This design was run with a modified .lib file in place of the original IHP SG13G2 PDK's. Gate delays, capacitances and power were changed (see the excerpt below), so these are not the results of the original IHP SG13G2. The PDK's .lef, .gds and wire RC files are unchanged.

$ cat config.mk
export PLATFORM = ihp-sg13g2
export DESIGN_NAME = gearbox_param
export DESIGN_NICKNAME = d
export VERILOG_FILES = /design/src/rtl/pcs_pkg.sv /design/src/rtl/gb_bit_shifter.sv /design/src/rtl/gearbox_param.sv
export SDC_FILE = /design/constraint.sdc
export NUM_CORES = 1
export LEC_CHECK = 0
export BUFFER_PORTS_ARGS = -buffer_cell sg13g2_buf_2
export CORE_MARGIN = 20
export CORE_UTILIZATION = 50
export CTS_BUF_LIST = sg13g2_buf_4 sg13g2_buf_8 sg13g2_buf_16
export DETAILED_ROUTE_END_ITERATION = 8
export LIB_FILES = /design/modified/sg13g2_stdcell_typ_1p20V_25C.lib
export PLACE_DENSITY = 0.67
export SLEW_MARGIN = 20
export SYNTH_ARGS = -nofsm -noshare
export SYNTH_HDL_FRONTEND = slang
export SYNTH_SLANG_ARGS = --single-unit
$ cat constraint.sdc
create_clock -name clk -period 3.7 [get_ports clk]
set_input_delay 0.185 -clock clk [delete_from_list [all_inputs] [get_ports clk]]
set_output_delay 0.185 -clock clk [all_outputs]
set_load 0.1 [all_outputs]
$ cat src/rtl/pcs_pkg.sv
// Shared helpers for the PCS datapath blocks: bit-width math and the
// shift selection used by the gearbox residue buffer.
package pcs_pkg;

    function automatic int clog2(input int v);
        int r;
        r = 0;
        for (int i = 0; i < 31; i++) begin
            if ((1 << i) < v) r = i + 1;
        end
        return r;
    endfunction

    function automatic int cap_bits(input int din_w, input int dout_w);
        return din_w + dout_w;
    endfunction

    function automatic int fill_bits(input int din_w, input int dout_w);
        return clog2(cap_bits(din_w, dout_w) + 1);
    endfunction

    // bit 1: remove one output word, bit 0: drop one slipped bit
    typedef enum logic [1:0] {
        SH_NONE      = 2'b00,
        SH_SLIP      = 2'b01,
        SH_WORD      = 2'b10,
        SH_WORD_SLIP = 2'b11
    } shift_sel_e;

endpackage

$ cat src/rtl/gb_bit_shifter.sv
// Right shift of the residue buffer by 0, 1, STEP or STEP+1 bits; the word
// removal is applied before the slip drop.
module gb_bit_shifter
    import pcs_pkg::*;
#(
    parameter int W    = 98,
    parameter int STEP = 32
) (
    input  logic [W-1:0] data_i,
    input  shift_sel_e   sel_i,
    output logic [W-1:0] data_o
);

    logic [W-1:0] word_sh;

    always_comb begin
        word_sh = data_i;
        data_o  = data_i;
        if (sel_i == SH_WORD || sel_i == SH_WORD_SLIP) word_sh = data_i >> STEP;
        data_o = word_sh;
        if (sel_i == SH_SLIP || sel_i == SH_WORD_SLIP) data_o = word_sh >> 1;
    end

endmodule

$ cat src/rtl/gearbox_param.sv
// DIN_W -> DOUT_W word stream converter with LSB-first residue buffer,
// valid/ready on both sides and a one-deep pending bit-slip.
module gearbox_param
    import pcs_pkg::*;
#(
    parameter int DIN_W  = 66,
    parameter int DOUT_W = 32
) (
    input  logic              clk,
    input  logic              arst,
    input  logic [DIN_W-1:0]  din,
    input  logic              din_valid,
    output logic              din_ready,
    input  logic              slip,
    output logic [DOUT_W-1:0] dout,
    output logic              dout_valid,
    input  logic              dout_ready
);

    localparam int CAP    = cap_bits(DIN_W, DOUT_W);
    localparam int FILL_W = fill_bits(DIN_W, DOUT_W);
    localparam logic [FILL_W-1:0] DIN_F  = FILL_W'(DIN_W);
    localparam logic [FILL_W-1:0] DOUT_F = FILL_W'(DOUT_W);
    localparam logic [FILL_W-1:0] ONE_F  = FILL_W'(1);

    logic [CAP-1:0]    sbuf_q, sbuf_d, shifted, din_ext;
    logic [FILL_W-1:0] fill_q, fill_d, fill_rm, fill_sl;
    logic              pend_q, pend_d;
    logic              in_xfer, out_xfer, slip_go;
    shift_sel_e        sel;

    // Handshake outputs look only at registered state, never at the peer's strobes.
    always_comb begin
        din_ready  = (fill_q <= DOUT_F);
        dout_valid = (fill_q >= DOUT_F);
        dout       = sbuf_q[DOUT_W-1:0];
    end

    always_comb begin
        in_xfer  = din_valid & din_ready;
        out_xfer = dout_valid & dout_ready;
        fill_rm  = out_xfer ? (fill_q - DOUT_F) : fill_q;
        slip_go  = pend_q & (fill_rm != '0);
        fill_sl  = slip_go ? (fill_rm - ONE_F) : fill_rm;
        sel      = shift_sel_e'({out_xfer, slip_go});
    end

    gb_bit_shifter #(
        .W    (CAP),
        .STEP (DOUT_W)
    ) u_shift (
        .data_i (sbuf_q),
        .sel_i  (sel),
        .data_o (shifted)
    );

    // Bits at or above fill are always zero, so the append can simply OR in.
    always_comb begin
        din_ext = CAP'(din) << fill_sl;
        sbuf_d  = in_xfer ? (shifted | din_ext) : shifted;
        fill_d  = in_xfer ? (fill_sl + DIN_F) : fill_sl;
        pend_d  = slip_go ? 1'b0 : (pend_q | slip);
    end

    always_ff @(posedge clk or negedge arst) begin
        if (!arst) begin
            sbuf_q <= '0;
            fill_q <= '0;
            pend_q <= 1'b0;
        end else begin
            sbuf_q <= sbuf_d;
            fill_q <= fill_d;
            pend_q <= pend_d;
        end
    end

endmodule

$ cat ihp-sg13g2_excerpts/config.mk
# Excerpt of ihp-sg13g2/config.mk
# The design's config.mk overrides what is set with ?=.
export DONT_USE_CELLS += \
sg13g2_lgcp_1 \
sg13g2_sighold \
sg13g2_slgcp_1 \
sg13g2_dfrbp_2
export CORE_MARGIN ?= 17.5
export PLACE_DENSITY ?= 0.65
export MIN_ROUTING_LAYER    ?= Metal2
export MAX_ROUTING_LAYER    ?= Metal5
$ cat ihp-sg13g2_excerpts/tech.lef
# Excerpt of ihp-sg13g2/lef/sg13g2_tech.lef
LAYER Metal2
  TYPE ROUTING ;
  DIRECTION VERTICAL ;
  PITCH 0.48 ;
  WIDTH 0.20 ;
END Metal2
LAYER Metal3
  TYPE ROUTING ;
  DIRECTION HORIZONTAL ;
  PITCH 0.42 ;
  WIDTH 0.20 ;
END Metal3
LAYER Metal4
  TYPE ROUTING ;
  DIRECTION VERTICAL ;
  PITCH 0.48 ;
  WIDTH 0.20 ;
END Metal4
LAYER Metal5
  TYPE ROUTING ;
  DIRECTION HORIZONTAL ;
  PITCH 0.42 ;
  WIDTH 0.20 ;
END Metal5
# Excerpt of ihp-sg13g2/lef/sg13g2_stdcell.lef
SITE CoreSite
  CLASS CORE ;
  SIZE 0.48 BY 3.78 ;
END CoreSite
$ cat ihp-sg13g2_excerpts/setRC.tcl
# Excerpt of ihp-sg13g2/setRC.tcl
# Resistance in kohm and capacitance in pF, per um of wire. Final timing uses extracted values instead.
set_layer_rc -layer Metal2 -resistance 2.53519E-03 -capacitance 1.69121E-04
set_layer_rc -layer Metal3 -resistance 1.54329E-03 -capacitance 1.82832E-04
set_layer_rc -layer Metal4 -resistance 6.31424E-04 -capacitance 1.66454E-04
set_layer_rc -layer Metal5 -resistance 6.84051E-04 -capacitance 8.57431E-05
set_wire_rc -signal -resistance 2.07259E-03 -capacitance 1.73072E-04
set_wire_rc -clock -resistance 2.48603E-03 -capacitance 1.44812E-04
$ cat ihp-sg13g2_excerpts/modified/cells.lib
/* modified .lib: these are not the original PDK's values */
/* An excerpt, not the whole library; the values are the modified ones that the flow read. It holds,
   for a selection of cell families, the type with the most total area after synthesis (run 1). Some
   cells of the worst setup path after layout (run 1) are included. Some of that path's arcs have
   their delay table, with only the index points near the path's slews and loads. Further tables are
   examples, with their first few index points only. Everything else is left out. */
/* /design/modified/sg13g2_stdcell_typ_1p20V_25C.lib (modified) */
library (sg13g2_stdcell_typ_1p20V_25C) {
  delay_model : table_lookup;
  capacitive_load_unit (1,pf);
  leakage_power_unit : "1pW";
  time_unit : "1ns";
  voltage_unit : "1V";
  nom_voltage : 1.2;
  power_lut_template (POWER_7x7ds1) {
    variable_1 : input_transition_time;
    variable_2 : total_output_net_capacitance;
  }
  lu_table_template (TIMING_DELAY_7x7ds1) {
    variable_1 : input_net_transition;
    variable_2 : total_output_net_capacitance;
  }
  power_lut_template (passive_POWER_7x1ds1) {
    variable_1 : input_transition_time;
  }
  cell (sg13g2_a22oi_1) {
    area : 10.8486;
    cell_leakage_power : 226.35;
    pin (Y) {
      direction : "output";
      function : "!((A1*A2)+(B1*B2))";
      max_capacitance : 0.3;
      timing () {
        related_pin : "A1";
        timing_sense : negative_unate;
        timing_type : combinational;
        cell_rise (TIMING_DELAY_7x7ds1) {
          index_1 ("0.0186, 0.0966, 0.174");
          index_2 ("0.001, 0.0234");
          values ( \
            "0.0648904, 0.22266", \
            "0.0984336, 0.262627", \
            "0.118381, 0.295895" \
          );
        }
      }
    }
    pin (A1) {
      direction : "input";
      capacitance : 0.00297947;
      rise_capacitance : 0.00295735;
      fall_capacitance : 0.00300158;
    }
    pin (A2) {
      direction : "input";
      capacitance : 0.00297186;
      rise_capacitance : 0.00302118;
      fall_capacitance : 0.00292256;
    }
    pin (B1) {
      direction : "input";
      capacitance : 0.00291636;
      rise_capacitance : 0.00304805;
      fall_capacitance : 0.00278467;
    }
    pin (B2) {
      direction : "input";
      capacitance : 0.00289477;
      rise_capacitance : 0.00295564;
      fall_capacitance : 0.00283392;
    }
  }
  cell (sg13g2_and2_1) {
    area : 9.072;
    cell_leakage_power : 247.698;
    pin (X) {
      direction : "output";
      function : "(A*B)";
      max_capacitance : 0.3;
      timing () {
        related_pin : "A";
        timing_sense : positive_unate;
        timing_type : combinational;
        cell_rise (TIMING_DELAY_7x7ds1) {
          index_1 ("0.0186, 0.0966");
          index_2 ("0.001, 0.0234");
          values ( \
            "0.100109, 0.203974", \
            "0.148716, 0.25405" \
          );
        }
      }
    }
    pin (A) {
      direction : "input";
      capacitance : 0.00193235;
      rise_capacitance : 0.00193372;
      fall_capacitance : 0.00193096;
    }
    pin (B) {
      direction : "input";
      capacitance : 0.00192745;
      rise_capacitance : 0.00196802;
      fall_capacitance : 0.00188688;
    }
  }
  cell (sg13g2_buf_1) {
    area : 7.2576;
    cell_leakage_power : 151.134;
    pin (X) {
      direction : "output";
      function : "A";
      max_capacitance : 0.3;
      timing () {
        related_pin : "A";
        timing_sense : positive_unate;
        timing_type : combinational;
        cell_fall (TIMING_DELAY_7x7ds1) {
          index_1 ("0.0966, 0.174, 0.3294, 0.6408");
          index_2 ("0.001, 0.0234, 0.039");
          values ( \
            "0.0923198, 0.153507, 0.191252", \
            "0.113855, 0.176541, 0.214404", \
            "0.143343, 0.210156, 0.247916", \
            "0.182164, 0.256254, 0.294052" \
          );
        }
      }
    }
    pin (A) {
      direction : "input";
      capacitance : 0.00190125;
      rise_capacitance : 0.00192589;
      fall_capacitance : 0.0018766;
    }
  }
  cell (sg13g2_dfrbpq_1) {
    area : 48.9888;
    cell_leakage_power : 837.246;
    pin (Q) {
      direction : "output";
      function : "IQ";
      max_capacitance : 0.3;
      timing () {
        related_pin : "CLK";
        timing_sense : non_unate;
        timing_type : rising_edge;
        cell_fall (TIMING_DELAY_7x7ds1) {
          index_1 ("0.0186, 0.0966, 0.174");
          index_2 ("0.039, 0.0648, 0.108");
          values ( \
            "0.207171, 0.25573, 0.336985", \
            "0.239363, 0.287896, 0.369022", \
            "0.260796, 0.309314, 0.390438" \
          );
        }
      }
    }
    pin (CLK) {
      direction : "input";
      capacitance : 0.00271429;
      rise_capacitance : 0.00290996;
      fall_capacitance : 0.002486;
      internal_power () {
        rise_power (passive_POWER_7x1ds1) {
          index_1 ("0.0186, 0.0966");
          values ( \
            "0.0171225, 0.0165238" \
          );
        }
      }
    }
    pin (D) {
      direction : "input";
      capacitance : 0.00139123;
      rise_capacitance : 0.00138134;
      fall_capacitance : 0.00140113;
    }
    pin (RESET_B) {
      direction : "input";
      capacitance : 0.00498493;
      rise_capacitance : 0.00499466;
      fall_capacitance : 0.00497681;
    }
    ff (IQ,IQN) {
      clear : "RESET_B'";
      clocked_on : "CLK";
      next_state : "D";
    }
  }
  cell (sg13g2_inv_1) {
    area : 5.4432;
    cell_leakage_power : 107.105;
    pin (Y) {
      direction : "output";
      function : "!(A)";
      max_capacitance : 0.3;
      timing () {
        related_pin : "A";
        timing_sense : negative_unate;
        timing_type : combinational;
        cell_rise (TIMING_DELAY_7x7ds1) {
          index_1 ("0.0966, 0.174, 0.3294");
          index_2 ("0.001, 0.0234");
          values ( \
            "0.0509868, 0.163045", \
            "0.0633079, 0.206118", \
            "0.078656, 0.272751" \
          );
        }
      }
    }
    pin (A) {
      direction : "input";
      capacitance : 0.00312552;
      rise_capacitance : 0.00318193;
      fall_capacitance : 0.00306912;
    }
  }
  cell (sg13g2_mux2_1) {
    area : 18.144;
    cell_leakage_power : 674.969;
    pin (X) {
      direction : "output";
      function : "(!S*A0)+(S*A1)";
      max_capacitance : 0.3;
      internal_power () {
        related_pin : "S";
        rise_power (POWER_7x7ds1) {
          index_1 ("0.0186, 0.0966, 0.174");
          index_2 ("0.001, 0.0234");
          values ( \
            "0.016429, 0.0171178", \
            "0.0162636, 0.0169176", \
            "0.0162072, 0.016733" \
          );
        }
      }
    }
    pin (A0) {
      direction : "input";
      capacitance : 0.00228005;
      rise_capacitance : 0.00231487;
      fall_capacitance : 0.00224523;
    }
    pin (A1) {
      direction : "input";
      capacitance : 0.00236538;
      rise_capacitance : 0.00240006;
      fall_capacitance : 0.0023307;
    }
    pin (S) {
      direction : "input";
      capacitance : 0.00414125;
      rise_capacitance : 0.0041792;
      fall_capacitance : 0.0041033;
    }
  }
  cell (sg13g2_mux4_1) {
    area : 38.1024;
    pin (X) {
      direction : "output";
      function : "(A0*(!S0*!S1))+(A1*(S0*!S1))+(A2*(!S0*S1))+(A3*(S0*S1))";
      max_capacitance : 0.3;
      timing () {
        related_pin : "A3";
        timing_sense : positive_unate;
        timing_type : combinational;
        cell_fall (TIMING_DELAY_7x7ds1) {
          index_1 ("0.3294, 0.6408");
          index_2 ("0.001, 0.0234");
          values ( \
            "0.409939, 0.538289", \
            "0.504239, 0.64057" \
          );
        }
      }
    }
    pin (A0) {
      direction : "input";
      capacitance : 0.00228157;
      rise_capacitance : 0.00231722;
      fall_capacitance : 0.00224591;
    }
    pin (A1) {
      direction : "input";
      capacitance : 0.00226299;
      rise_capacitance : 0.00229645;
      fall_capacitance : 0.00222953;
    }
    pin (A2) {
      direction : "input";
      capacitance : 0.00228046;
      rise_capacitance : 0.0023147;
      fall_capacitance : 0.00224623;
    }
    pin (A3) {
      direction : "input";
      capacitance : 0.0023311;
      rise_capacitance : 0.00236438;
      fall_capacitance : 0.00229782;
    }
    pin (S0) {
      direction : "input";
      capacitance : 0.006764;
      rise_capacitance : 0.00806114;
      fall_capacitance : 0.00546686;
    }
    pin (S1) {
      direction : "input";
      capacitance : 0.0041148;
      rise_capacitance : 0.00416011;
      fall_capacitance : 0.0040695;
    }
  }
  cell (sg13g2_nand2_1) {
    area : 7.2576;
    cell_leakage_power : 165.741;
    pin (Y) {
      direction : "output";
      function : "!(A*B)";
      max_capacitance : 0.3;
    }
    pin (A) {
      direction : "input";
      capacitance : 0.00294365;
      rise_capacitance : 0.00298619;
      fall_capacitance : 0.0029011;
    }
    pin (B) {
      direction : "input";
      capacitance : 0.00303768;
      rise_capacitance : 0.00315795;
      fall_capacitance : 0.0029174;
    }
  }
  cell (sg13g2_nand3_1) {
    area : 9.072;
    pin (Y) {
      direction : "output";
      function : "!(A*B*C)";
      max_capacitance : 0.3;
      timing () {
        related_pin : "C";
        timing_sense : negative_unate;
        timing_type : combinational;
        cell_fall (TIMING_DELAY_7x7ds1) {
          index_1 ("0.0966, 0.174, 0.3294");
          index_2 ("0.039, 0.0648, 0.108");
          values ( \
            "0.444067, 0.659581, 1.01996", \
            "0.482779, 0.698771, 1.05935", \
            "0.553757, 0.774424, 1.13621" \
          );
        }
      }
    }
    pin (A) {
      direction : "input";
      capacitance : 0.00293737;
      rise_capacitance : 0.00297405;
      fall_capacitance : 0.00290068;
    }
    pin (B) {
      direction : "input";
      capacitance : 0.00306968;
      rise_capacitance : 0.00317721;
      fall_capacitance : 0.00296215;
    }
    pin (C) {
      direction : "input";
      capacitance : 0.00303875;
      rise_capacitance : 0.00316226;
      fall_capacitance : 0.00291525;
    }
  }
  cell (sg13g2_nor2_1) {
    area : 7.2576;
    cell_leakage_power : 153.408;
    pin (Y) {
      direction : "output";
      function : "!(A+B)";
      max_capacitance : 0.3;
      timing () {
        related_pin : "B";
        timing_sense : negative_unate;
        timing_type : combinational;
        cell_fall (TIMING_DELAY_7x7ds1) {
          index_1 ("0.0966, 0.174");
          index_2 ("0.001, 0.0234");
          values ( \
            "0.062203, 0.172485", \
            "0.0785428, 0.221986" \
          );
        }
      }
    }
    pin (A) {
      direction : "input";
      capacitance : 0.00304068;
      rise_capacitance : 0.00301218;
      fall_capacitance : 0.00306918;
    }
    pin (B) {
      direction : "input";
      capacitance : 0.00291906;
      rise_capacitance : 0.00299277;
      fall_capacitance : 0.00284534;
    }
  }
  cell (sg13g2_o21ai_1) {
    area : 9.072;
    cell_leakage_power : 265.944;
    pin (Y) {
      direction : "output";
      function : "!((A1+A2)*B1)";
      max_capacitance : 0.3;
      timing () {
        related_pin : "A1";
        timing_sense : negative_unate;
        timing_type : combinational;
        cell_rise (TIMING_DELAY_7x7ds1) {
          index_1 ("0.0186, 0.0966, 0.174");
          index_2 ("0.001, 0.0234");
          values ( \
            "0.0701836, 0.234808", \
            "0.100116, 0.268834", \
            "0.119578, 0.297953" \
          );
        }
      }
      internal_power () {
        related_pin : "B1";
        rise_power (POWER_7x7ds1) {
          index_1 ("0.0186, 0.0966");
          index_2 ("0.001, 0.0234");
          values ( \
            "0.00286539, 0.00373432", \
            "0.0026059, 0.00333497" \
          );
        }
      }
    }
    pin (A1) {
      direction : "input";
      capacitance : 0.00289953;
      rise_capacitance : 0.00297919;
      fall_capacitance : 0.00281987;
    }
    pin (A2) {
      direction : "input";
      capacitance : 0.00287292;
      rise_capacitance : 0.00303368;
      fall_capacitance : 0.00271215;
    }
    pin (B1) {
      direction : "input";
      capacitance : 0.00276028;
      rise_capacitance : 0.00283767;
      fall_capacitance : 0.00268289;
    }
  }
  cell (sg13g2_or2_1) {
    area : 9.072;
    cell_leakage_power : 320.557;
    pin (X) {
      direction : "output";
      function : "(A+B)";
      max_capacitance : 0.3;
    }
    pin (A) {
      direction : "input";
      capacitance : 0.00251812;
      rise_capacitance : 0.00250849;
      fall_capacitance : 0.00252775;
    }
    pin (B) {
      direction : "input";
      capacitance : 0.00234306;
      rise_capacitance : 0.00239594;
      fall_capacitance : 0.00229018;
    }
  }
  cell (sg13g2_or3_1) {
    area : 12.7008;
    pin (X) {
      direction : "output";
      function : "(A+B+C)";
      max_capacitance : 0.3;
      timing () {
        related_pin : "A";
        timing_sense : positive_unate;
        timing_type : combinational;
        cell_fall (TIMING_DELAY_7x7ds1) {
          index_1 ("0.0186, 0.0966");
          index_2 ("0.001, 0.0234");
          values ( \
            "0.210085, 0.328496", \
            "0.252757, 0.371414" \
          );
        }
      }
    }
    pin (A) {
      direction : "input";
      capacitance : 0.00264611;
      rise_capacitance : 0.00265691;
      fall_capacitance : 0.00263533;
    }
    pin (B) {
      direction : "input";
      capacitance : 0.00257818;
      rise_capacitance : 0.00261567;
      fall_capacitance : 0.0025407;
    }
    pin (C) {
      direction : "input";
      capacitance : 0.00245114;
      rise_capacitance : 0.00254938;
      fall_capacitance : 0.00235292;
    }
  }
  cell (sg13g2_xnor2_1) {
    area : 14.5152;
    cell_leakage_power : 317.47;
    pin (Y) {
      direction : "output";
      function : "!(A^B)";
      max_capacitance : 0.3;
      timing () {
        related_pin : "A";
        timing_sense : non_unate;
        timing_type : combinational;
        cell_rise (TIMING_DELAY_7x7ds1) {
          index_1 ("0.0186, 0.0966, 0.174");
          index_2 ("0.001, 0.0234");
          values ( \
            "0.0538521, 0.184551", \
            "0.0811184, 0.216397", \
            "0.0980567, 0.243903" \
          );
        }
      }
    }
    pin (A) {
      direction : "input";
      capacitance : 0.00556557;
      rise_capacitance : 0.00559843;
      fall_capacitance : 0.00553271;
    }
    pin (B) {
      direction : "input";
      capacitance : 0.00503743;
      rise_capacitance : 0.00505851;
      fall_capacitance : 0.00501634;
    }
  }
}
Results with the modified .lib:
* The excerpt's cells in the synthesized netlist (run 1)
** Cells by type
- dfrbpq_1 :: count 106, area 5192.8 um^2
- mux2_1 :: count 219, area 3973.5 um^2
- mux4_1 :: count 48, area 1828.9 um^2
- o21ai_1 :: count 193, area 1750.9 um^2
- buf_1 :: count 190, area 1378.9 um^2
- nand2_1 :: count 183, area 1328.1 um^2
- nor2_1 :: count 120, area 870.9 um^2
- nand3_1 :: count 93, area 843.7 um^2
- a22oi_1 :: count 74, area 802.8 um^2
- or2_1 :: count 46, area 417.3 um^2
- and2_1 :: count 38, area 344.7 um^2
- inv_1 :: count 63, area 342.9 um^2
- xnor2_1 :: count 4, area 58.1 um^2
- or3_1 :: count 3, area 38.1 um^2
- types not in the excerpt (21) :: count 519, area 6058.3 um^2
- all cells :: count 1899, area 25230.1 um^2

* Slew, load and delay along the final worst setup path (run 1)
Extracted parasitics: loads include the wires, and delays are computed at the effective capacitance, not at the whole load.
** Launch
- Path type :: reg-to-reg
- Clock arrival at the launching flip-flop :: 0.3126 ns
** Arcs
- dfrbpq_1 :: pins CLK->Q, edge in and out rise->fall, input wire delay 0.0000 ns, slew at the input 0.0328 ns, fanout 8, load 0.0409 pF, cell delay 0.2163 ns
- nor4_2 :: pins A->Y, edge in and out fall->rise, input wire delay 0.0004 ns, slew at the input 0.1106 ns, fanout 3, load 0.0135 pF, cell delay 0.3095 ns
- nand3_1 :: pins C->Y, edge in and out rise->fall, input wire delay 0.0002 ns, slew at the input 0.2468 ns, fanout 8, load 0.0502 pF, cell delay 0.6100 ns
- buf_1 :: pins A->X, edge in and out fall->fall, input wire delay 0.0015 ns, slew at the input 0.6021 ns, fanout 8, load 0.0376 pF, cell delay 0.2845 ns
- buf_1 :: pins A->X, edge in and out fall->fall, input wire delay 0.0006 ns, slew at the input 0.1365 ns, fanout 6, load 0.0308 pF, cell delay 0.1829 ns
- nand3_1 :: pins B->Y, edge in and out fall->rise, input wire delay 0.0004 ns, slew at the input 0.1100 ns, fanout 1, load 0.0051 pF, cell delay 0.1047 ns
- nand4_1 :: pins B->Y, edge in and out rise->fall, input wire delay 0.0001 ns, slew at the input 0.0755 ns, fanout 1, load 0.0198 pF, cell delay 0.3402 ns
- mux4_1 :: pins A3->X, edge in and out fall->fall, input wire delay 0.0005 ns, slew at the input 0.3424 ns, fanout 3, load 0.0232 pF, cell delay 0.5413 ns
- inv_1 :: pins A->Y, edge in and out fall->rise, input wire delay 0.0007 ns, slew at the input 0.1550 ns, fanout 1, load 0.0058 pF, cell delay 0.0890 ns
- mux4_1 :: pins A0->X, edge in and out rise->rise, input wire delay 0.0001 ns, slew at the input 0.0692 ns, fanout 2, load 0.0168 pF, cell delay 0.3287 ns
- nor2_1 :: pins B->Y, edge in and out rise->fall, input wire delay 0.0004 ns, slew at the input 0.1368 ns, fanout 1, load 0.0063 pF, cell delay 0.1008 ns
- or3_1 :: pins A->X, edge in and out fall->fall, input wire delay 0.0001 ns, slew at the input 0.0901 ns, fanout 1, load 0.0032 pF, cell delay 0.2607 ns
** End of the path
- Data arrival time :: 3.6860 ns
- Data required time :: 3.8990 ns
- Slack :: 0.2130 ns

Results with the modified .lib:
==> reports/results.tsv, run 1 <==
stage	metric	value	unit
yosys	synthesis.area	25200	sq um
die	tapCellCount	0	
power	p_leak	2570	nW
critical_path	rrSetupSlack	0.21	ns
drt	viasPerCell	7.67	
cells_and_area	area_growth	2.66	%
yosys	synthTopCellsByCount	mux2_1 (219), o21ai_1 (193), buf_1 (190)	
timing	finalClockSkew	0.0100	ns
timing	hold_violations	0	
critical_path	crit_family	simple AND/OR/NAND/NOR gates	
die	fp.dieW	265	um
yosys	syn_nets	1970	
clock_network	clk_pin_slew	0.03	ns
critical_path	r2r_cells	11	
yosys	synth_top_area_share	20.6	%
critical_path	cp_slowest_cell	nand3_1	
timing	period_needed	3.49	ns
critical_path	worstSetupEndpointType	flop	
yosys	avgSynthCellArea	13.3	sq um
yosys	synth-simple-area-share	24.4	%
clock_network	htree_num_levels	4	
power	power_frac_clock	7.6	%
critical_path	r2r_start	fill_q[6]	
status	outcome	complete, but fails checks	
yosys	synthMuxAreaShare	23.0	%
job	cap_violations	0	
place	numPortBuffers	104	
power	seqPwrFrac	24.9	%
die	dieArea	70000	sq um
yosys	synthCells	1899	
yosys	ys_ff_latch	106	
timing	fmax	0.287	GHz
drt	via_count	15200	
timing	setup_slack	0.213	ns
global_route	antenna_found_initial	0	
critical_path	worstPathCellList	nor4_2, nand3_1, buf_1, buf_1, nand3_1, nand4_1, mux4_1, inv_1, mux4_1, nor2_1, or3_1	
power	p_total	15.4	mW
critical_path	crit_buf_inv	3	
power	p_per_area	594	nW/um^2
global_route	gr-total-overflow	0	
yosys	ys_seq_area_share	20.6	%
critical_path	cp.required	3.90	ns
cells_and_area	antenna_cells	0	
timing	finalSetupTns	0	ns
yosys	synth.most_common_cell	mux2_1	
critical_path	cpPeakStageDelay	0.61	ns
power	power_frac_comb	67.4	%
critical_path	cp_max_fo	8	
drt	drt_iter0_drc	1572	
place	routabilityCongestion	0.635	
drt	finalWirelength	73900	um
die	coreArea	49100	sq um
yosys	yosys.area.top_type	dfrbpq_1	
power	vdd_drop_max	18500	uV
yosys	synth.distinct_cells	35	
timing	rsz0062_at_grt	false	
yosys	ys_top_cells_by_area	dfrbpq_1 (21%), mux2_1 (16%), mux4_1 (7.2%)	
yosys	yosys_warnings	1	
timing	drv_slew	0	
critical_path	crit_type	reg2reg	
yosys	synth_compound_gate_area_share	18.1	%
place	place_ws	0.357	ns
timing	slew-limit-headroom	61.7	%
drt	wl_per_cell	37.2	um
clock_network	numCtsBuffers	17	
global_route	grt_start_max_net_pins	17	
cells_and_area	final_nets	2052	
yosys	ys.flop_type	dfrbpq_1	
yosys	synth_comb_area_leader	simple AND/OR/NAND/NOR gates	
die	ios	105	
timing	setup_viol_count_final	0	
drt	postRouteAntennaNets	0	
die	die_h	265	um
die	fp-row-count	58	
cells_and_area	nFillCells	2995	
clock_network	postCtsSetupRepairBufs	0	
timing	period_share	94.2	%
power	p_sw	5.73	mW
drt	drcViolationCount	0	
clock_network	cts_tree	done	
die	initial_utilization	51.3	%
timing	fanout_violations	1	
power	p_int	9.64	mW
clock_network	cts-root-buf	buf_8	
clock_network	cts_resized	0	
clock_network	cts_hold_buffers	0	
global_route	grt_usage	13.7	%
place	dp_hpwl	61700	um
clock_network	cts_max_path_buffers	2	
critical_path	cp.arrival	3.69	ns
critical_path	r2r_end	sbuf_q[49]	
cells_and_area	drive_gt1_share	7.36	%
drt	firstDrtPassIters	5	
clock_network	clkLatencyLatePin	0.31	ns
global_route	grt_pass1_wl	109000	um
min_path	hold_path_class	in2async	
yosys	synth_xor_area_share	0.230	%
cells_and_area	fin_util	52.7	%
status	violations	fanout limit	
critical_path	start_kind	flop	
timing	tightest_slew	0.961	ns
global_route	grt_pass1_vias	14500	
power	power_switching_share	37.3	%
clock_network	cts_num_sinks	106	
## cell families after synthesis
kind of cell           count (synthesis)
buffers and inverters                384
flip-flops                           106
XOR/XNOR                               4
AND/OR/NAND/NOR                      696
multiplexers                         267
AO/OA/AOI/OAI                        442
## layout by cell type, fill, tap and decap left out, types with 74 or more instances in the layout
| master | netlist | final |
|---|---|---|
| o21ai_1 | 193 | 193 |
| nand3_1 | 93 | 93 |
| nor2_1 | 120 | 120 |
| a22oi_1 | 74 | 74 |
| buf_2 | 69 | 123 |
| mux2_1 | 219 | 219 |
| a21oi_1 | 83 | 83 |
| nand2_1 | 183 | 183 |
| dfrbpq_1 | 106 | 106 |
| buf_1 | 190 | 261 |
## sequential cells by signal (all words and copies together), names as in the netlist
name and count:
sbuf_q 98, pend_q 1, fill_q 7
## worst max-delay path by stage
stage | from | to | slack [ns] | cells after the start
floorplan | fill_q[1] | sbuf_q[96] | 1.12 | 12
global placement | fill_q[0] | sbuf_q[70] | 0.48 | 15
detailed placement | fill_q[0] | sbuf_q[70] | 0.36 | 15
CTS | fill_q[0] | sbuf_q[70] | 0.35 | 15
global route | fill_q[0] | sbuf_q[70] | 0.03 | 15
finish | fill_q[6] | sbuf_q[49] | 0.21 | 11
## layout make-up
class	count	area, sq um	share of cell area (%)
Clock buffer	17	749	2.89
Inverter	63	343	1.32
Sequential cell	106	5190	20.0
Timing Repair Buffer	384	3010	11.6
Clock inverter	6	32.7	0.126
Multi-Input combinational cell	1409	16600	64.0
## power by group through the flow
stage / Sequential (mW) / Combinational (mW) / Clock (mW)
2_1_floorplan: 3.70 / 8.25 / 0
3_3_place_gp: 3.85 / 10.0 / 0
3_5_place_dp: 3.86 / 10.1 / 0
4_1_cts: 3.84 / 10.1 / 1.18
5_1_grt: 3.88 / 10.8 / 1.22
6_report: 3.83 / 10.4 / 1.17
## metrics by stage
step | area [sq um] | hold WS (ns) | std cells
6_report | 25900 | 0.0973 | 1985
5_1_grt | 25900 | 0.0683 | 1985
4_1_cts | 25900 | 0.0714 | 1985
3_5_place_dp | 25100 | 0.293 | 1962
3_3_place_gp | 25100 | 0.295 | 1962
2_1_floorplan | 25200 | 0.267 | 1899
## layer usage
metal   wire, um  global-route usage, %  share of wire [%]
Metal2     31800                   31.1                 43
Metal4      6440                  0.911                8.7
Metal3     34600                   23.2                 47
Metal5      1060                  0.302                1.4
## worst register-to-register path, stage delays in order, from the launching register on
cell,delay (ns)
dfrbpq_1,0.22
nor4_2,0.31
nand3_1,0.61
buf_1,0.29
buf_1,0.18
nand3_1,0.11
nand4_1,0.34
mux4_1,0.54
inv_1,0.09
mux4_1,0.33
nor2_1,0.10
or3_1,0.26
No activity file was read; power rests on OpenSTA's default activity.
==> inputs of run 2 (changes only) <==
CTS_BUF_LIST = sg13g2_buf_2   (was sg13g2_buf_4 sg13g2_buf_8 sg13g2_buf_16)
Results with the modified .lib:
==> run 2 against run 1 <==
Effect of this change:
- largest cell class unchanged
- routed wire length about the same
- non-clock buffer count up 2
- the run still ends with fanout limit unresolved
- critical path type unchanged
- highest routed layer unchanged
- maximum frequency up 0.79%
==> reports/results.tsv, run 2 (synthesized netlist as in run 1, its figures left out) <==
stage	metric	value	unit	change
status	outcome	complete, but fails checks		
status	violations	fanout limit		
cells_and_area	regMostFlops	sbuf_q		
timing	period_share	93.5	%	-0.74 points
critical_path	cp.required	3.98	ns	+0.08 ns
clock_network	clk_pin_slew	0.10	ns	+0.07 ns
global_route	grt_start_max_net_pins	17		unchanged
cells_and_area	final_common_cell	buf_1		
min_path	min_from	sbuf_q[97]		
timing	fmax	0.289	GHz	+0.79%
global_route	antenna_found_initial	0		unchanged
critical_path	cp_slowest_cell	nand3_1		
cells_and_area	top_regs	sbuf_q x98, fill_q x7, pend_q x1		
global_route	gr-total-overflow	0		unchanged
clock_network	cts_num_sinks	106		unchanged
critical_path	r2r_end	sbuf_q[49]		
clock_network	cts_tree	done		
place	dp_hpwl	61700	um	unchanged
power	p_leak	2600	nW	+1.1%
drt	drt_iter0_drc	1609		+2.4%
critical_path	crit_type	reg2reg		
timing	finalClockSkew	0.0178	ns	+0.00775 ns
timing	hold_violations	0		unchanged
min_path	hold_path_depth	2		
cells_and_area	final_cell_mix	buf_1 (261), mux2_1 (219), o21ai_1 (193)		
die	dieArea	70000	sq um	unchanged
critical_path	start_kind	flop		
timing	hold_ws	0.316	ns	+0.218 ns
timing	drv_slew	0		unchanged
timing	finalSetupTns	0	ns	unchanged
drt	firstDrtPassIters	5		unchanged
power	vdd_drop_max	18500	uV	about the same
cells_and_area	area_growth	0.431	%	
drt	drcViolationCount	0		unchanged
clock_network	cts-root-buf	buf_2		
timing	fanout_violations	1		unchanged
drt	viasPerCell	7.71		+0.42%
cells_and_area	largest_reg_flops	98		unchanged
cells_and_area	fin_util	51.6	%	-1.1 points
critical_path	worstPathCellList	nor4_2, nand3_1, buf_1, buf_1, nand3_1, nand4_1, mux4_1, inv_1, mux4_1, nor2_1, or3_1		
critical_path	cpPeakStageDelay	0.61	ns	about the same
cells_and_area	drive_gt1_share	7.35	%	-0.0074 points
timing	setup_viol_count_final	0		unchanged
power	p_per_area	573	nW/um^2	-3.5%
timing	period_needed	3.46	ns	-0.0272 ns
die	fp.dieW	265	um	unchanged
global_route	grt_pass1_wl	109000	um	about the same
timing	setup_slack	0.240	ns	+0.0272 ns
cells_and_area	final_nets	2054		+0.097%
die	fp-row-count	58		unchanged
drt	finalWirelength	73900	um	about the same
drt	wl_per_cell	37.2	um	-0.11%
place	routabilityCongestion	0.635		unchanged
critical_path	cp_max_fo	8		unchanged
timing	tightest_slew	0.986	ns	+0.0251 ns
die	initial_utilization	51.3	%	unchanged
clock_network	clkLatencyLatePin	0.39	ns	+0.08 ns
clock_network	numCtsBuffers	17		unchanged
place	numPortBuffers	104		unchanged
timing	slew-limit-headroom	60.7	%	-1.0 points
critical_path	r2r_start	fill_q[6]		
clock_network	cts_max_path_buffers	2		unchanged
job	cap_violations	0		unchanged
critical_path	r2r_cells	11		unchanged
min_path	hold_path_end	sbuf_q[97]		
cells_and_area	antenna_cells	0		unchanged
place	place_ws	0.357	ns	unchanged
die	ios	105		unchanged
die	tapCellCount	0		unchanged
clock_network	htree_num_levels	4		unchanged
global_route	grt_usage	13.7	%	-0.022 points
drt	postRouteAntennaNets	0		unchanged
min_path	hold_path_class	reg2reg		
critical_path	worstSetupEndpointType	flop		
critical_path	cp.arrival	3.74	ns	+0.05 ns
drt	via_count	15300		+0.53%
timing	rsz0062_at_grt	false		
critical_path	rrSetupSlack	0.24	ns	+0.03 ns
die	coreArea	49100	sq um	unchanged
global_route	grt_pass1_vias	14500		+0.076%
die	die_h	265	um	unchanged
run 2: power by group:
part           internal [mW]  switching, mW
Sequential              3.54          0.260
Clock                  0.127          0.243
Combinational           5.22           5.14
Total                   8.88           5.64
run 2: how the worst max path moves through the flow:
stage          cells past startpoint      start    endpoint
3_3_place_gp                      15  fill_q[0]  sbuf_q[70]
4_1_cts                           15  fill_q[0]  sbuf_q[70]
2_1_floorplan                     12  fill_q[1]  sbuf_q[96]
3_5_place_dp                      15  fill_q[0]  sbuf_q[70]
5_1_grt                           15  fill_q[0]  sbuf_q[70]
6_report                          11  fill_q[6]  sbuf_q[49]
run 2: critical path: cells and delay by family, from the launching register on:
| family | cells | cell delay (ns) |
|---|---|---|
| simple gates | 6 | 1.70 |
| mux | 2 | 0.85 |
| buf+inv | 3 | 0.56 |
| flops | 1 | 0.24 |
run 2: stage by stage:
stage | area (sq um) | instances | total power [mW]
after floorplan | 25200 | 1899 | 11.9
after global placement | 25100 | 1962 | 13.9
after detailed placement | 25100 | 1962 | 13.9
after CTS | 25300 | 1985 | 14.3
after global routing | 25300 | 1987 | 15.1
final | 25300 | 1987 | 14.5
run 2: timing repair:
item                                   CTS  global route
hold buffers                             0             2
endpoints found under the hold margin    0             4
gates resized for setup                  0             0
setup buffers                            0             0
run 2: layout make-up:
class | count | area (sq um)
repair buffers | 386 | 3040
flip-flops and latches | 106 | 5190
clock buffers | 17 | 154
inverters | 63 | 343
multi-input cells | 1409 | 16600
fillers | 3044 | 23800
clock inverters | 6 | 32.7
run 2: routing by layer:
metal | wire length, um | up-vias | GRT usage, %
Metal4 | 6490 | 98 | 0.868
Metal3 | 34900 | 1027 | 23.3
Metal5 | 868 | - | 0.238
Metal1 | - | 6989 | -
Metal2 | 31600 | 7198 | 31.1
==> inputs of run 3 (changes only) <==
==> constraint.sdc (replaced) <==
create_clock -name clk -period 3.7 [get_ports clk]
set_input_delay 0.74 -clock clk [delete_from_list [all_inputs] [get_ports clk]]
set_output_delay 0.74 -clock clk [all_outputs]
set_load 0.1 [all_outputs]
Results with the modified .lib:
==> run 3 against run 2 <==
Effect of this change:
- the run still ends with fanout limit unresolved
- sequential power is essentially flat
- global-route usage is 0.22 points higher
- combinational power barely moved
- clock skew barely moved
- clock power about the same
- core utilization rose by 0.84 points
- sequential share of layout area fell by 0.33 points
- via count grew 1.3%
- count of clock-buffer cells in the layout is the same
- highest routed layer unchanged
- final area up 1.6%
- first-iteration DRC count down 7.2%
==> reports/results.tsv, run 3 (synthesized netlist as in run 1, its figures left out) <==
stage	metric	value	unit	change
min_path	hold_path_class	reg2reg		
place	dp_hpwl	62800	um	+1.8%
critical_path	worstSetupEndpointType	flop		
cells_and_area	instances_no_fill	2043		+2.8%
die	fp-row-count	58		unchanged
die	tapCellCount	0		unchanged
die	initial_utilization	51.3	%	unchanged
timing	finalClockSkew	0.0180	ns	+0.000255 ns
drt	postRouteAntennaNets	0		unchanged
clock_network	clk_pin_slew	0.09	ns	about the same
place	routabilityCongestion	0.649		+2.3%
timing	drv_slew	0		unchanged
global_route	grt_pass1_wl	111000	um	+1.6%
power	vdd_drop_max	18300	uV	-1.0%
drt	wl_per_cell	36.9	um	-0.67%
power	p_leak	2570	nW	-1.4%
die	die_h	265	um	unchanged
place	dp_cells	2020		+3.0%
critical_path	crit_type	reg2reg		
drt	finalWirelength	75400	um	+2.1%
cells_and_area	final_cell_mix	buf_1 (306), mux2_1 (219), o21ai_1 (193)		
cells_and_area	top_regs	sbuf_q x98, fill_q x7, pend_q x1		
drt	viasPerCell	7.59		-1.5%
critical_path	cp_max_fo	8		unchanged
die	dieArea	70000	sq um	unchanged
cells_and_area	antenna_cells	0		unchanged
drt	drcViolationCount	0		unchanged
critical_path	cp.arrival	3.59	ns	-0.15 ns
job	cap_violations	0		unchanged
clock_network	cts_hold_buffers	0		unchanged
global_route	grt_start_max_net_pins	17		unchanged
die	coreArea	49100	sq um	unchanged
cells_and_area	area_growth	2.06	%	
timing	fanout_violations	1		unchanged
global_route	grt_pass1_vias	14900		+2.7%
power	p_per_area	575	nW/um^2	+0.27%
timing	setup_viol_count_final	0		unchanged
global_route	grt_usage	13.9	%	+0.22 points
drt	routed-wl-metal4	7190	um	+11%
cells_and_area	multi_input_comb_area	16600	sq um	unchanged
critical_path	cp.required	3.97	ns	about the same
drt	drt_iter0_drc	1493		-7.2%
timing	rsz0062_at_grt	false		
clock_network	cts_tree	done		
place	numPortBuffers	104		unchanged
clock_network	htree_num_levels	4		unchanged
cells_and_area	nFillCells	3010		-1.1%
timing	period_needed	3.31	ns	-0.147 ns
cells_and_area	largest_reg_flops	98		unchanged
die	ios	105		unchanged
clock_network	numCtsBuffers	17		unchanged
cells_and_area	drive_gt1_share	7.78	%	+0.43 points
clock_network	postCtsSetupRepairBufs	0		unchanged
cells_and_area	stdcell_area	25800	sq um	+1.6%
cells_and_area	final_nets	2110		+2.7%
timing	fmax	0.302	GHz	+4.4%
clock_network	cts_max_path_buffers	2		unchanged
timing	slew-limit-headroom	74.9	%	+14 points
cells_and_area	regMostFlops	sbuf_q		
timing	hold_violations	0		unchanged
die	fp.dieW	265	um	unchanged
clock_network	cts-root-buf	buf_2		
timing	tightest_slew	0.630	ns	-0.356 ns
global_route	antenna_found_initial	0		unchanged
cells_and_area	layout.area.seq	5190	sq um	unchanged
clock_network	cts_resized	0		unchanged
drt	firstDrtPassIters	5		unchanged
clock_network	clkLatencyLatePin	0.39	ns	about the same
critical_path	start_kind	flop		
timing	finalSetupTns	0	ns	unchanged
timing	period_share	89.5	%	-4.0 points
global_route	gr-total-overflow	0		unchanged
place	dpl_cell_area	25600	sq um	+1.8%
status	outcome	complete, but fails checks		
cells_and_area	final_common_cell	buf_1		
drt	via_count	15500		+1.3%
drt	wl_metal3	35400	um	+1.3%
power	p_total	14.8	mW	+1.9%
clock_network	cts_num_sinks	106		unchanged
status	violations	fanout limit		
drt	wl_metal2	31900	um	+0.99%
## run 3: changes by cell type in the layout (fill, tap and decap cells not counted), sizes merged
cell,before,now
buf,401,459
dlygate4sd3,2,0
## run 3: power by group
group	switching (mW)	internal, mW
Sequential	0.271	3.54
Combinational	5.22	5.41
Clock	0.245	0.127
## run 3: layer usage
| metal | global-route usage, % | part of all wire, % | vias to the layer above |
|---|---|---|---|
| Metal1 | - | - | 7096 |
| Metal5 | 0.248 | 1.3 | - |
| Metal3 | 23.5 | 47 | 1066 |
| Metal4 | 1.55 | 9.5 | 78 |
| Metal2 | 31.2 | 42 | 7271 |
## run 3: final cells by class
cell class                      instances  area share [%]
Timing Repair Buffer                  442            13.4
Sequential cell                       106            20.2
Clock inverter                          6           0.127
Inverter                               63            1.33
Clock buffer                           17           0.599
Multi-Input combinational cell       1409            64.4
## run 3: metrics by stage
| step | hold WS, ns | setup WS (ns) | utilization (%) |
|---|---|---|---|
| final | 0.330 | 0.387 | 52.4 |
| after floorplan | 0.269 | 0.920 | - |
| after detailed placement | 0.305 | 0.155 | 52.0 |
| after global routing | 0.367 | 0.159 | 52.4 |
| after CTS | 0.318 | 0.465 | 52.4 |
| after global placement | 0.290 | 0.206 | 52.0 |
## run 3: path summary, 6_finish.rpt
kind                               to  slack [ns]  startpoint  depth (start not counted)
max in group asynchronous   fill_q[0]        2.18        arst                          5
hold reg to reg            sbuf_q[97]        0.33  sbuf_q[97]                          2
setup reg to reg           sbuf_q[59]        0.39   fill_q[0]                         11
hold / removal             sbuf_q[97]        0.33  sbuf_q[97]                          2
min in group asynchronous  sbuf_q[50]        0.76        arst                          2
setup / recovery           sbuf_q[59]        0.39   fill_q[0]                         11
## run 3: worst max-delay path, stage by stage (launching register included)
cell and delay [ns]:
dfrbpq_1 0.26, buf_1 0.26, buf_1 0.17, nor2b_1 0.52
buf_1 0.27, buf_1 0.19, a21oi_1 0.20, and2_1 0.19
mux4_1 0.39, o21ai_1 0.38, o21ai_1 0.22, o21ai_1 0.14
